==> src/rtl/reset_sequencer_if.sv <==
// Bundle of the sequencer's control inputs and reset/enable outputs.
// master: the block that requests sequencing and consumes resets/enables.
// slave:  the reset sequencer itself.
interface reset_sequencer_if #(
    parameter int N_CH  = 4,
    parameter int DIV_W = 8
);
    logic                    soft_req;
    logic [N_CH-1:0]         ch_hold;
    logic [N_CH*DIV_W-1:0]   div_ratio;
    logic [N_CH-1:0]         resetn_o;
    logic [N_CH-1:0]         ce_o;
    logic [1:0]              seq_state;
    logic                    done;

    modport master (
        output soft_req, ch_hold, div_ratio,
        input  resetn_o, ce_o, seq_state, done
    );

    modport slave (
        input  soft_req, ch_hold, div_ratio,
        output resetn_o, ce_o, seq_state, done
    );
endinterface

==> src/rtl/reset_sequencer.sv <==
// Multi-channel reset sequencer: synchronises the release of the global
// reset, waits RESET_CYCLES, then releases N_CH active-low channel resets
// in index order STAGGER_CYCLES apart. Each released channel also gets a
// programmable divided clock-enable. A soft request in RUN re-runs the
// sequence from the counting phase without touching the synchroniser.
module reset_sequencer #(
    parameter int N_CH           = 4,
    parameter int RESET_CYCLES   = 32,
    parameter int STAGGER_CYCLES = 8,
    parameter int SYNC_STAGES    = 2,
    parameter int CNT_W          = 16,
    parameter int DIV_W          = 8
) (
    input  logic              clk,
    input  logic              rst,
    reset_sequencer_if.slave  bus
);

    localparam int IDX_W = (N_CH > 1) ? $clog2(N_CH) : 1;

    localparam logic [CNT_W-1:0] RESET_LAST   = CNT_W'(RESET_CYCLES - 1);
    localparam logic [CNT_W-1:0] STAGGER_LAST = CNT_W'(STAGGER_CYCLES - 1);
    localparam logic [IDX_W-1:0] IDX_LAST     = IDX_W'(N_CH - 1);

    typedef enum logic [1:0] {
        S_RESET   = 2'd0,
        S_COUNT   = 2'd1,
        S_RELEASE = 2'd2,
        S_RUN     = 2'd3
    } state_t;

    state_t                 state_reg;
    logic [CNT_W-1:0]       cnt_reg;
    logic [IDX_W-1:0]       idx_reg;
    logic [N_CH-1:0]        resetn_reg;
    logic                   done_reg;
    logic [N_CH-1:0]        ce_vec;

    // The first SYNC_STAGES-1 synchroniser flops live here; the state
    // register leaving S_RESET acts as the final stage, so the sequence
    // clock count starts on posedge SYNC_STAGES after rst falls.
    logic [SYNC_STAGES-2:0] sync_reg;
    logic                   rst_s;

    assign rst_s = sync_reg[SYNC_STAGES-2];

    // Reset-deassertion synchroniser: forced high by rst, shifts in zeros.
    always_ff @(posedge clk or posedge rst) begin
        if (rst) begin
            sync_reg <= '1;
        end else begin
            sync_reg <= sync_reg << 1;
        end
    end

    // Sequencing FSM: count, staggered release, then run with per-channel hold.
    always_ff @(posedge clk or posedge rst) begin
        if (rst) begin
            state_reg  <= S_RESET;
            cnt_reg    <= '0;
            idx_reg    <= '0;
            resetn_reg <= '0;
            done_reg   <= 1'b0;
        end else begin
            case (state_reg)
                S_RESET: begin
                    if (!rst_s) begin
                        state_reg <= S_COUNT;
                        cnt_reg   <= '0;
                    end
                end
                S_COUNT: begin
                    if (cnt_reg == RESET_LAST) begin
                        state_reg <= S_RELEASE;
                        cnt_reg   <= '0;
                        idx_reg   <= '0;
                    end else begin
                        cnt_reg <= cnt_reg + CNT_W'(1);
                    end
                end
                S_RELEASE: begin
                    if (bus.ch_hold[idx_reg]) begin
                        // A held channel stalls the whole sequence and
                        // restarts its stagger interval once released.
                        cnt_reg <= '0;
                    end else if (cnt_reg == STAGGER_LAST) begin
                        resetn_reg[idx_reg] <= 1'b1;
                        cnt_reg             <= '0;
                        idx_reg             <= idx_reg + IDX_W'(1);
                        if (idx_reg == IDX_LAST) begin
                            state_reg <= S_RUN;
                            done_reg  <= 1'b1;
                        end
                    end else begin
                        cnt_reg <= cnt_reg + CNT_W'(1);
                    end
                end
                S_RUN: begin
                    // A soft request takes priority over any hold change.
                    if (bus.soft_req) begin
                        resetn_reg <= '0;
                        done_reg   <= 1'b0;
                        state_reg  <= S_COUNT;
                        cnt_reg    <= '0;
                    end else begin
                        resetn_reg <= ~bus.ch_hold;
                    end
                end
                default: begin
                    state_reg <= S_RESET;
                end
            endcase
        end
    end

    // Per-channel clock-enable dividers, idle while the channel is in reset.
    genvar gi;
    generate
        for (gi = 0; gi < N_CH; gi++) begin : g_ch
            logic [DIV_W-1:0] dc_reg;
            logic [DIV_W-1:0] ratio;
            logic             ce_reg;

            assign ratio      = bus.div_ratio[gi*DIV_W +: DIV_W];
            assign ce_vec[gi] = ce_reg;

            // Fire when the count reaches or exceeds the ratio, so lowering
            // the ratio below the running count fires on the next clock.
            always_ff @(posedge clk or posedge rst) begin
                if (rst) begin
                    dc_reg <= '0;
                    ce_reg <= 1'b0;
                end else if (!resetn_reg[gi]) begin
                    dc_reg <= '0;
                    ce_reg <= 1'b0;
                end else if (dc_reg >= ratio) begin
                    dc_reg <= '0;
                    ce_reg <= 1'b1;
                end else begin
                    dc_reg <= dc_reg + DIV_W'(1);
                    ce_reg <= 1'b0;
                end
            end
        end
    endgenerate

    assign bus.resetn_o  = resetn_reg;
    assign bus.ce_o      = ce_vec;
    assign bus.seq_state = state_reg;
    assign bus.done      = done_reg;

endmodule

==> src/flat_wrapper.sv <==
// flat-port wrapper written by rule: the top's interface ports become plain ports
module reset_sequencer_flat 
#(
    parameter int N_CH           = 4,
    parameter int RESET_CYCLES   = 32,
    parameter int STAGGER_CYCLES = 8,
    parameter int SYNC_STAGES    = 2,
    parameter int CNT_W          = 16,
    parameter int DIV_W          = 8
)
  (clk, rst, bus_soft_req, bus_ch_hold, bus_div_ratio, bus_resetn_o, bus_ce_o, bus_seq_state, bus_done);
  reset_sequencer_if #(.N_CH(N_CH), .DIV_W(DIV_W)) bus_i ();
  input  logic clk;
  input  logic rst;
  input wire logic [$bits(bus_i.soft_req)-1:0] bus_soft_req;
  input wire logic [$bits(bus_i.ch_hold)-1:0] bus_ch_hold;
  input wire logic [$bits(bus_i.div_ratio)-1:0] bus_div_ratio;
  output wire logic [$bits(bus_i.resetn_o)-1:0] bus_resetn_o;
  output wire logic [$bits(bus_i.ce_o)-1:0] bus_ce_o;
  output wire logic [$bits(bus_i.seq_state)-1:0] bus_seq_state;
  output wire logic [$bits(bus_i.done)-1:0] bus_done;
  assign bus_i.soft_req = bus_soft_req;
  assign bus_i.ch_hold = bus_ch_hold;
  assign bus_i.div_ratio = bus_div_ratio;
  assign bus_resetn_o = bus_i.resetn_o;
  assign bus_ce_o = bus_i.ce_o;
  assign bus_seq_state = bus_i.seq_state;
  assign bus_done = bus_i.done;
  reset_sequencer #(.N_CH(N_CH), .RESET_CYCLES(RESET_CYCLES), .STAGGER_CYCLES(STAGGER_CYCLES), .SYNC_STAGES(SYNC_STAGES), .CNT_W(CNT_W), .DIV_W(DIV_W)) u_core (.clk(clk), .rst(rst), .bus(bus_i));
endmodule
==> config.mk <==
export PLATFORM = asap7
export DESIGN_NAME = reset_sequencer_flat
export DESIGN_NICKNAME = d
export VERILOG_FILES = /design/src/rtl/reset_sequencer_if.sv /design/src/rtl/reset_sequencer.sv /design/src/flat_wrapper.sv
export SDC_FILE = /design/constraint.sdc
export NUM_CORES = 1
export LEC_CHECK = 0
export BUFFER_PORTS_ARGS = -buffer_cell BUFx2_ASAP7_75t_R
export CAP_MARGIN = 20
export CORE_MARGIN = 2
export CORE_UTILIZATION = 45
export CORNER = BC
export CTS_BUF_LIST = BUFx8_ASAP7_75t_R
export DETAILED_ROUTE_END_ITERATION = 8
export GPL_TIMING_DRIVEN = 1
export PLACE_DENSITY = 0.77
export SETUP_SLACK_MARGIN = 2.0
export SYNTH_ARGS = -nofsm -noshare
export SYNTH_HDL_FRONTEND = slang
export SYNTH_SLANG_ARGS = --single-unit
==> constraint.sdc <==
# times in ps, capacitances in fF
create_clock -name clk -period 678 [get_ports clk]
set_clock_uncertainty 10 [all_clocks]
set_input_delay 67.8 -clock clk [delete_from_list [all_inputs] [get_ports clk]]
set_output_delay 67.8 -clock clk [all_outputs]
set_load 3 [all_outputs]
Yosys cells after proc, flatten, opt, wreduce, memory -nomap -nowiden
Cells that the tools add are included.
{"block": "totals", "mem_bits_rw": 0, "romBits": 0, "regBits": 62, "latch_bits": 0, "mem_count": 0}
{"block": "op_classes", "shift": 0, "n_addsub": 6, "bitwise_logic": 2, "reduce_logical": 9, "eq_ne": 12, "div_mod_pow": 0, "mux": 46, "mul": 0, "n_lt_le_gt_ge": 6}
{"cell": "16-bit two-way mux", "count": 5}
{"cell": "8-bit two-way mux", "count": 8}
{"cell": "16-bit one-hot mux with 4 select lines", "count": 1}
{"cell": "8-bit by 1-bit adder with 8-bit output, second input constant", "count": 4}
{"cell": "8-bit >= comparator", "count": 4}
{"cell": "2-bit two-way mux", "count": 9}
{"cell": "16-bit by 1-bit adder with 16-bit output, second input constant", "count": 1}
{"cell": "16-bit by 3-bit equality test with 1-bit output, second input constant", "count": 1}
{"cell": "16-bit by 5-bit equality test with 1-bit output, second input constant", "count": 1}
{"cell": "1-bit two-way mux", "count": 14}
{"cell": "4-bit two-way mux", "count": 3}
{"cell": "2-bit one-hot mux with 4 select lines", "count": 1}
{"cell": "4-bit one-hot mux with 2 select lines", "count": 1}
{"cell": "2-bit equality test, second input constant", "count": 3}
{"cell": "2-bit by 1-bit inequality test with 1-bit output, second input constant", "count": 3}
{"cell": "2-bit inequality test, second input constant", "count": 3}
{"cell": "6-bit AND reduction", "count": 1}
{"cell": "5-bit AND reduction", "count": 1}
{"cell": "4-bit NOT", "count": 1}
{"cell": "4-bit bitwise OR", "count": 1}
{"cell": "2-bit one-hot mux with 2 select lines", "count": 1}
{"cell": "4-bit AND reduction", "count": 1}
{"cell": "2-bit nonzero test", "count": 2}
{"cell": "2-bit by 3-bit less-than comparator with 1-bit output, second input constant", "count": 1}
{"cell": "10 further kinds", "count": 10}

Longest topological paths before layout
Gate-level depths: netlist of run 1.
{"block": "logic_depth", "depth_word": 8, "mapped_depth": 7, "depth_no_buf": 5}

Least setup slack after synthesis of run 1
No wires, ideal clock.
{"block": "synth_timing", "path_kind": "register -> register", "start": "register u_core.cnt_reg[2]", "end": "register u_core.cnt_reg[15]", "setup_time_ps": 14.5, "path_buffers": 1, "arrival_ps": 200.3, "t_required_ps": 653.5, "path_slack_ps": 453.2, "path_stages_with_launch": 7, "cell_sequence": "DFFASRHQNx1 OR5x1 AO221x1 BUFx6f OR5x1 XOR2x2 AND2x4"}
{"block": "synth_between", "elab_chain_cells": 4, "word_cells_on_any_way": 7, "cone_classes": "add/sub (1); eq/ne (2); mux (4)"}
{"item": "start, declared", "line": "reset_sequencer.sv:33", "source": "logic [CNT_W-1:0] cnt_reg;"}
{"item": "start signal, assigned", "line": "reset_sequencer.sv:78", "source": "cnt_reg <= cnt_reg + CNT_W'(1);"}
{"item": "start signal, assigned", "line": "reset_sequencer.sv:95", "source": "cnt_reg <= cnt_reg + CNT_W'(1);"}
{"item": "16-bit by 1-bit adder with 16-bit output / 16-bit by 3-bit equality test with 1-bit output (equally long branches)", "line": "reset_sequencer.sv:78, reset_sequencer.sv:95, reset_sequencer.sv:86"}
{"item": "16-bit two-way mux", "line": "reset_sequencer.sv:86", "source": "end else if (cnt_reg == STAGGER_LAST) begin"}
{"item": "16-bit two-way mux", "line": "reset_sequencer.sv:82", "source": "if (bus.ch_hold[idx_reg]) begin"}
{"item": "16-bit one-hot mux with 4 select lines *", "line": "reset_sequencer.sv:65", "source": "case (state_reg)"}
Mark *: on every way between the ends. The rest lies on a longest branch, timed or not.
A chain may end at the register's enable or synchronous reset.

Worst setup path after layout of run 1
{"block": "layout_timing", "start": "register u_core.state_reg[1] (netlist: u_core.bus.seq_state[1])", "end": "register u_core.cnt_reg[15]"}
{"block": "layout_between", "elab_chain_cells": 3, "word_cells_on_any_way": 8, "cone_classes": "eq/ne (5); mux (1); reduce/logical (2)"}
{"item": "start, declared", "line": "reset_sequencer.sv:32", "source": "state_t state_reg;"}
{"item": "start signal, assigned", "line": "reset_sequencer.sv:59", "source": "state_reg <= S_RESET;"}
{"item": "start signal, assigned", "line": "reset_sequencer.sv:68", "source": "state_reg <= S_COUNT;"}
{"item": "start signal, assigned", "line": "reset_sequencer.sv:74", "source": "state_reg <= S_RELEASE;"}
{"item": "2-bit equality test / 2-bit zero test (equally long branches)", "line": "reset_sequencer.sv:65"}
{"item": "2-bit inequality test (no line)"}
{"item": "2-bit AND reduction (no line)"}
Parallel ways exist; a longest one is shown, timed or not.

==> results of run 1 <==
-- kinds of logic (layout without fill, tap and decap cells) --
family	Yosys count	in the layout
adders and majority gates	4	4
DFF	62	62
AOI/OAI and AO/OA	70	70
buffers and inverters	38	89
other	2	63
and+or+nand+nor	142	142
xor gates and xnor gates	31	31
-- layer usage --
metal	vias up	track usage (%)
M1	1417	-
M2	2055	12.1
M3	207	9.71
M4	41	1.71
M5	0	1.96
M6	0	0
M7	-	0
-- cells in the final DEF (no fill, tap or decap), drive strengths merged, types with 15 or more instances in the layout --
cell type  count
DFFASRHQN     62
INV           30
AND3          21
BUF           59
TIEHI         62
AND2          22
OAI21         15
OR3           20
XOR2          18
AND4          21
-- path summary, 6_finish.rpt --
path / start / to / slack, ps / depth (start not counted)
worst min-delay path: u_core.bus.resetn_o[1] / u_core.g_ch[1].ce_reg / 27 / 1
worst max-delay path: u_core.bus.seq_state[1] / u_core.cnt_reg[15] / 433 / 5
min in group asynchronous: rst / u_core.g_ch[1].dc_reg[1] / 65 / 2
max in group asynchronous: rst / u_core.rst_s / 513 / 2
worst max register to register: u_core.bus.seq_state[1] / u_core.cnt_reg[15] / 433 / 5
worst min register to register: u_core.bus.resetn_o[1] / u_core.g_ch[1].ce_reg / 27 / 1
-- power by group --
group          internal [mW]  switching, mW  leakage [nW]
Sequential             0.104         0.0195          6.32
Combinational         0.0571         0.0660          23.0
Clock                 0.0692         0.0517          1.72
-- cell type report --
| type | instances | share of cell area, % |
|---|---|---|
| clock buffers | 10 | 2.79 |
| clock inverters | 5 | 0.512 |
| inverters | 25 | 1.79 |
| multi-input cells | 247 | 43.6 |
| flip-flops and latches | 62 | 37.5 |
| well taps | 78 | 3.63 |
| tie cells | 63 | 4.40 |
| repair buffers | 49 | 5.71 |
-- through the flow --
step                setup WS, ps  hold WS (ps)  power, mW  util (%)
finish                       433          26.8      0.368      55.1
global route                 430          28.2      0.382      55.1
CTS                          436          27.0      0.370      55.1
detailed placement           427          27.1      0.248      53.2
global placement             427          26.1      0.247      53.2
floorplan                    436          25.7      0.230         -
==> results.ini, run 1 <==
[synthesis]
synthAdderAreaFrac_pct = 0.988
syn_area_per_cell_um2 = 0.152
synth_area_um2 = 53.1
synth_comb_area_leader = simple AND/OR/NAND/NOR gates
synth_top_area_cell = DFFASRHQNx1
synth_cell_type_count = 41
synthTopCellsByArea = DFFASRHQNx1, XOR2x2, AND4x1, XNOR2x2, AND3x1
synth_compound_area_share_pct = 15.7
syn_inst = 349
ys_warn_count = 1
synth_common_cells = DFFASRHQNx1, INVx1, AND3x1, AND4x1, AND2x2
synth_ff_type = DFFASRHQNx1
yosysSeqAreaShare_pct = 44.3
synth_seq_cells = 62
synthSimpleGateAreaFrac_pct = 25.4
async_flop_share_pct = 100
synth_most_common_cell = DFFASRHQNx1
synth-xor-area-share_pct = 9.36
yosys.area.top_type_share_pct = 44.3

[route]
wl_m4_um = 79
ant_nets = 0
highest_layer = M5
wl_per_cell_um = 1.75
wl_m3_um = 448
totalWireLength_um = 943
wl_m2_um = 370
drc = 0
first_iter_violations = 173
drt-vias-per-instance = 6.90
via_count = 3720
first_pass_iters = 4

[setup_path]
path_delay_family = simple AND/OR/NAND/NOR gates
worstPathCellList = NOR2x2 -> AO221x1 -> OR5x1 -> XOR2x2 -> AND2x4
critPathBufInv = 0
path_class = flop to flop
crit_slowest_cell = DFFASRHQNx1
crit_path_start_kind = flop
max_stage_delay_ps = 64
path_max_fanout = 9
critical_path_required_ps = 693
critPathCaptureType = flop
crit_arrival_ps = 260

[grt]
grt_max_degree = 63
grt_first_pass_wirelength_um = 1570
gr-total-overflow = 0
grt_pass1_vias = 3480
globalRouteTotalUtil_pct = 5.20

[placed_design]
dpl.cell_count = 524
placed_area_um2 = 60.5
port_buffers = 49
gp_congestion = 0.539
dp_hpwl_um = 715

[sta]
tightest_slew_ps = 205
max_freq_mhz = 4090
slew_viol_final = 0
finalSetupViolCount = 0
period_minus_slack_ps = 245
timing.setup.tns_ps = 0
rsz0062_at_grt = no
hold_viol = 0
min_period_over_period_pct = 36.1
slew_headroom_pct = 35.9

[cts]
cts-root-buf = BUFx8
cts_resized = 0
cts_tree = done
h-tree-depth = 3
clk_pin_slew_worst_paths_ps = 11
holdBufCountCts = 0
clockBufferDepth = 2
numCtsBuffers = 9
clkLatencyLatePin_ps = 39
cts_setup_buffers = 0
clock_sinks = 62

[layout]
antenna_cells = 0
multi_input_area_um2 = 27.3
fin_cells = 539
drive_gt1_share_pct = 35.1
n_fill_cell = 572
areaGrowthSynthToFinish_pct = 17.9
nets = 496
register_area_um2 = 23.5
largest_reg_flops = 32
finish.instance_area_um2 = 62.6

[pwr]
power_leakage_nw = 31.0
p_per_area_nw_per_um2 = 5880
ir_drop_mv = 2.82

[die]
core.rowCount = 39
die_w_um = 14.9
initial_core_util_pct = 46.7
core_area_um2 = 114
io_pins = 50
die_h_um = 14.9
dieArea_um2 = 221

[min_path]
hp-class = flop to flop

[flow_run]
cap_viol_max_count = 0

[outcome]
outcome = finished, final reports clean

Note: power is estimated with default switching activity, not from simulation.
==> inputs of run 2 (changes only) <==
==> constraint.sdc (replaced) <==
# times in ps, capacitances in fF
create_clock -name clk -period 240 [get_ports clk]
set_clock_uncertainty 10 [all_clocks]
set_input_delay 24 -clock clk [delete_from_list [all_inputs] [get_ports clk]]
set_output_delay 24 -clock clk [all_outputs]
set_load 3 [all_outputs]
==> results.ini, run 2 (synthesized netlist as in run 1, its figures left out) <==
[sta]
min_period_over_period_pct = 96.1  ; +60 points
slew_headroom_pct = 67.7  ; +32 points
tightest_slew_ps = 103  ; -102 ps
rsz0062_at_grt = no
slew_viol_final = 0  ; unchanged
timing.setup.tns_ps = 0  ; unchanged
period_minus_slack_ps = 231  ; -14.2 ps
finalSetupViolCount = 0  ; unchanged
hold_viol = 0  ; unchanged
max_freq_mhz = 4340  ; +6.2%
hold_ws_ps = 2.94  ; -23.8 ps

[layout]
largest_reg_flops = 32  ; unchanged
drive_gt1_share_pct = 37.9  ; +2.7 points
antenna_cells = 0  ; unchanged
mostFrequentLayoutCells = DFFASRHQNx1, TIEHIx1, BUFx2
fin_cells = 556  ; +3.2%
areaGrowthSynthToFinish_pct = 20.7
nets = 512  ; +3.2%

[route]
wl_per_cell_um = 1.76  ; +0.54%
drc = 0  ; unchanged
first_iter_violations = 109  ; -37%
drt-vias-per-instance = 6.83  ; -0.97%
totalWireLength_um = 978  ; +3.7%
ant_nets = 0  ; unchanged
via_count = 3800  ; +2.2%
first_pass_iters = 4  ; unchanged

[grt]
grt_pass1_vias = 3495  ; +0.43%
globalRouteTotalUtil_pct = 5.40  ; +0.20 points
grt_first_pass_wirelength_um = 1640  ; +4.3%
grt_max_degree = 30  ; -52%
gr-total-overflow = 0  ; unchanged

[setup_path]
reg2reg_from = u_core.cnt_reg[4]
crit_slowest_cell = DFFASRHQNx1
crit_arrival_ps = 247  ; -14 ps
path_max_fanout = 9  ; unchanged
path_delay_family = simple AND/OR/NAND/NOR gates
critPathBufInv = 0  ; unchanged
max_stage_delay_ps = 47  ; -17 ps
critPathMostFrequentCell = OR5x1
critical_path_required_ps = 256  ; -437 ps
critPathLaunch = u_core.cnt_reg[4]
crit_path_start_kind = flop
critPathCaptureType = flop
path_class = flop to flop
worstPathCellList = OR5x1 -> AO221x2 -> OR5x1 -> XOR2x2 -> AND2x4

[die]
core.rowCount = 39  ; unchanged
core_area_um2 = 114  ; unchanged
io_pins = 50  ; unchanged
initial_core_util_pct = 46.7  ; unchanged
die_h_um = 14.9  ; unchanged
dieArea_um2 = 221  ; unchanged
die_w_um = 14.9  ; unchanged

[cts]
clockBufferDepth = 2  ; unchanged
clk_pin_slew_worst_paths_ps = 12  ; +2 ps
clock_sinks = 62  ; unchanged
numCtsBuffers = 9  ; unchanged
cts_tree = done
cts-root-buf = BUFx8
clkLatencyLatePin_ps = 40  ; about the same
h-tree-depth = 3  ; unchanged

[pwr]
ir_drop_mv = 9.99  ; +250%
power_leakage_nw = 32.9  ; +6.1%
p_per_area_nw_per_um2 = 16800  ; +190%

[placed_design]
dp_hpwl_um = 763  ; +6.7%
port_buffers = 49  ; unchanged
gp_congestion = 0.558  ; +3.7%
dpl.cell_count = 538  ; +2.7%

[flow_run]
cap_viol_max_count = 0  ; unchanged

[min_path]
hp-class = input port to asynchronous set/reset pin

[outcome]
outcome = finished, final reports clean

-- run 2: changes by cell type in the layout (fill, tap and decap cells not counted) --
cell | previous run | this run
BUFx3 | 0 | 14
INVx5 | 0 | 3
BUFx2 | 49 | 51
AO221x1 | 2 | 1
AO221x2 | 0 | 1
BUFx8 | 10 | 9
INVx1 | 24 | 23
-- run 2: area by class of cell --
cell class	count	area (um2)
Fill cell	570	49.6
Multi-Input combinational cell	247	27.3
Sequential cell	62	23.5
Timing Repair Buffer	65	4.94
Tie cell	63	2.76
Tap cell	78	2.27
Clock buffer	9	1.57
Inverter	25	1.12
Clock inverter	7	0.583
-- run 2: power by group --
group / total (mW) / internal (mW) / leakage (nW) / switching [mW]
sequential: 0.330 / 0.294 / 6.32 / 0.0360
combinational: 0.392 / 0.182 / 24.8 / 0.210
clock: 0.352 / 0.186 / 1.79 / 0.166
total: 1.07 / 0.662 / 32.9 / 0.412
-- run 2: tightest hold or removal path, stage by stage --
cell	delay, ps
BUFx2	10
BUFx2	13
INVx2	32
-- run 2: timing repair --
action / CTS / global route
endpoints found under the hold margin: 28 / 0
resized for setup: 0 / 1
setup endpoints to repair: 0 / 2
hold buffers: 2 / 0
setup buffers: 0 / 0
-- run 2: metal layers --
metal / track usage, % / wire, um / vias to the layer above
M1: - / - / 1450
M2: 12.4 / 377 / 2108
M3: 10.5 / 488 / 209
M4: 1.38 / 76 / 33
M5: 2.11 / 37 / 0
M6: 0 / 0 / 0
M7: 0 / 0 / -
-- run 2: per-stage QoR --
step / setup WS [ps] / power, mW / util [%] / area [um2]
after CTS: 4.41 / 1.08 / 56.3 / 64.1
final: 9.46 / 1.07 / 56.3 / 64.1
after floorplan: 15.2 / 0.650 / - / 55.8
after detailed placement: 6.67 / 0.727 / 54.3 / 61.8
after global placement: 7.94 / 0.723 / 54.3 / 61.8
after global routing: 5.73 / 1.11 / 56.3 / 64.1
-- run 2: path summary, 6_finish.rpt --
kind / depth (start not counted) / slack, ps / end
max in group asynchronous: 4 / 145 / u_core.idx_reg[0]
min: 3 / 3 / u_core.g_ch[1].dc_reg[2]
max reg2reg: 5 / 9 / u_core.cnt_reg[15]
max: 5 / 9 / u_core.cnt_reg[15]
min in group clk: 4 / 9 / u_core.bus.done
min reg2reg: 1 / 27 / u_core.g_ch[1].ce_reg
==> inputs of run 3 (changes only) <==
--- a/config.mk
+++ b/config.mk
@@ -7,13 +7,15 @@
 export LEC_CHECK = 0
 export BUFFER_PORTS_ARGS = -buffer_cell BUFx2_ASAP7_75t_R
 export CAP_MARGIN = 20
+export CELL_PAD_IN_SITES_DETAIL_PLACEMENT = 1
+export CELL_PAD_IN_SITES_GLOBAL_PLACEMENT = 1
 export CORE_MARGIN = 2
 export CORE_UTILIZATION = 45
 export CORNER = BC
 export CTS_BUF_LIST = BUFx8_ASAP7_75t_R
 export DETAILED_ROUTE_END_ITERATION = 8
 export GPL_TIMING_DRIVEN = 1
-export PLACE_DENSITY = 0.77
+export PLACE_DENSITY = 0.89
 export SETUP_SLACK_MARGIN = 2.0
 export SYNTH_ARGS = -nofsm -noshare
 export SYNTH_HDL_FRONTEND = slang
==> results.ini, run 3 (synthesized netlist as in run 1, its figures left out) <==
[pwr]
power_leakage_nw = 33.0  ; +0.24%
ir_drop_mv = 7.17  ; -28%
p_per_area_nw_per_um2 = 17000  ; +1.2%

[route]
wl_per_cell_um = 1.93  ; +9.7%
first_pass_iters = 3  ; -1
wl_m3_um = 537  ; +10%
via_count = 3821  ; +0.55%
drc = 0  ; unchanged
ant_nets = 0  ; unchanged
first_iter_violations = 175  ; +61%
wl_m4_um = 83  ; +9.2%
wl_m2_um = 408  ; +8.2%
drt-vias-per-instance = 6.86  ; +0.37%
totalWireLength_um = 1080  ; +9.9%

[cts]
clkLatencyLatePin_ps = 40  ; about the same
cts_tree = done
h-tree-depth = 3  ; unchanged
clk_pin_slew_worst_paths_ps = 12  ; about the same
numCtsBuffers = 9  ; unchanged
clock_sinks = 62  ; unchanged
cts-root-buf = BUFx8
clockBufferDepth = 2  ; unchanged

[setup_path]
reg2reg_slack_ps = 7  ; -3 ps
reg2reg_from = u_core.cnt_reg[1]
path_max_fanout = 9  ; unchanged
path_class = flop to flop
crit_slowest_cell = DFFASRHQNx1
reg2regPathDepth = 5  ; unchanged
critPathCaptureType = flop
crit_path_start_kind = flop
crit_arrival_ps = 250  ; +4 ps
critical_path_required_ps = 257  ; about the same
critPathMostFrequentCell = OR5x1
worstPathCellList = OR5x1 -> AO221x2 -> OR5x1 -> XOR2x2 -> AND2x4
r2r-end = u_core.cnt_reg[15]
max_stage_delay_ps = 49  ; +3 ps

[layout]
finish.instance_area_um2 = 64.2  ; +0.14%
antenna_cells = 0  ; unchanged
areaGrowthSynthToFinish_pct = 20.8
nets = 513  ; +0.20%
mostFrequentLayoutCells = DFFASRHQNx1, TIEHIx1, BUFx2
n_fill_cell = 804  ; +41%
drive_gt1_share_pct = 38.0  ; +0.13 points
largest_reg_flops = 32  ; unchanged

[die]
die_w_um = 14.9  ; unchanged
dieArea_um2 = 221  ; unchanged
initial_core_util_pct = 46.7  ; unchanged
io_pins = 50  ; unchanged
core_area_um2 = 114  ; unchanged
core.rowCount = 39  ; unchanged
die_h_um = 14.9  ; unchanged

[sta]
slew_viol_final = 0  ; unchanged
timing.setup.tns_ps = 0  ; unchanged
tightest_slew_ps = 88.4  ; -14.8 ps
min_period_over_period_pct = 97.1  ; +1.1 points
finalSetupViolCount = 0  ; unchanged
slew_headroom_pct = 72.4  ; +4.6 points
rsz0062_at_grt = no
hold_ws_ps = 1.86  ; -1.08 ps
setup_slack_ps = 6.87  ; -2.58 ps
period_minus_slack_ps = 233  ; +2.58 ps
hold_viol = 0  ; unchanged
max_freq_mhz = 4290  ; -1.1%

[placed_design]
gp_congestion = 0.537  ; -3.9%
port_buffers = 49  ; unchanged
preCtsSetupSlack_ps = 2.61  ; -4.06 ps
dp_hpwl_um = 831  ; +8.9%
placed_area_um2 = 61.8  ; unchanged

[grt]
grt_max_degree = 28  ; -6.7%
grt_pass1_vias = 3697  ; +5.8%
gr-total-overflow = 0  ; unchanged
globalRouteTotalUtil_pct = 5.96  ; +0.56 points
grt_first_pass_wirelength_um = 1770  ; +8.1%

[min_path]
hp-class = input port to asynchronous set/reset pin

[flow_run]
cap_viol_max_count = 0  ; unchanged

[outcome]
outcome = finished, final reports clean

## run 3: cell types whose count changed in the layout (fill, tap and decap cells not counted), sizes merged
cell,change
BUF,+1
## run 3: what timing repair did
item | 4_1_cts | 5_1_grt
setup buffers | 0 | 1
hold endpoints to repair | 26 | 0
setup endpoints to repair | 1 | 1
cloned | 0 | 0
resized for setup | 1 | 0
hold buffers | 2 | 0
## run 3: worst max path at each step
stage                          to  cells past startpoint               from
3_5_place_dp   u_core.cnt_reg[15]                      5  u_core.cnt_reg[3]
5_1_grt        u_core.cnt_reg[15]                      5  u_core.cnt_reg[3]
4_1_cts        u_core.cnt_reg[15]                      5  u_core.cnt_reg[3]
3_3_place_gp   u_core.cnt_reg[15]                      5  u_core.cnt_reg[3]
2_1_floorplan  u_core.cnt_reg[15]                      6  u_core.cnt_reg[2]
6_report       u_core.cnt_reg[15]                      5  u_core.cnt_reg[1]
## run 3: routing by layer
| layer | track usage (%) | share of wire (%) | up-vias |
|---|---|---|---|
| M7 | 0 | 0 | - |
| M2 | 13.3 | 38 | 2110 |
| M4 | 1.36 | 7.7 | 44 |
| M3 | 11.8 | 50 | 214 |
| M1 | - | - | 1453 |
| M6 | 0 | 0 | 0 |
| M5 | 2.64 | 4.2 | 0 |
## run 3: stage by stage
stage / instances / util [%] / power (mW)
after floorplan: 410 / - / 0.650
after global routing: 557 / 56.4 / 1.13
after CTS: 556 / 56.3 / 1.09
after detailed placement: 538 / 54.3 / 0.737
after global placement: 538 / 54.3 / 0.729
final: 557 / 56.4 / 1.09
## run 3: where the power goes
| group | leakage, nW | internal (mW) | switching [mW] |
|---|---|---|---|
| sequential | 6.32 | 0.294 | 0.0345 |
| combinational | 24.9 | 0.186 | 0.220 |
| clock | 1.79 | 0.186 | 0.168 |
| total | 33.0 | 0.666 | 0.422 |
## run 3: area by class of cell
class | instances | area (um2) | area share (%)
clock inverters | 7 | 0.583 | 0.909
multi-input cells | 247 | 27.3 | 42.6
inverters | 25 | 1.12 | 1.75
tie cells | 63 | 2.76 | 4.29
flip-flops and latches | 62 | 23.5 | 36.6
clock buffers | 9 | 1.57 | 2.45
well taps | 78 | 2.27 | 3.54
repair buffers | 66 | 5.03 | 7.84
## run 3: worst max-delay path: cells and delay by family, from the launching register on
kind / cells / cell delay, ps
flip-flops: 1 / 49
XOR/XNOR: 1 / 27
AND/OR/NAND/NOR: 3 / 92
AO/OA/AOI/OAI: 1 / 39
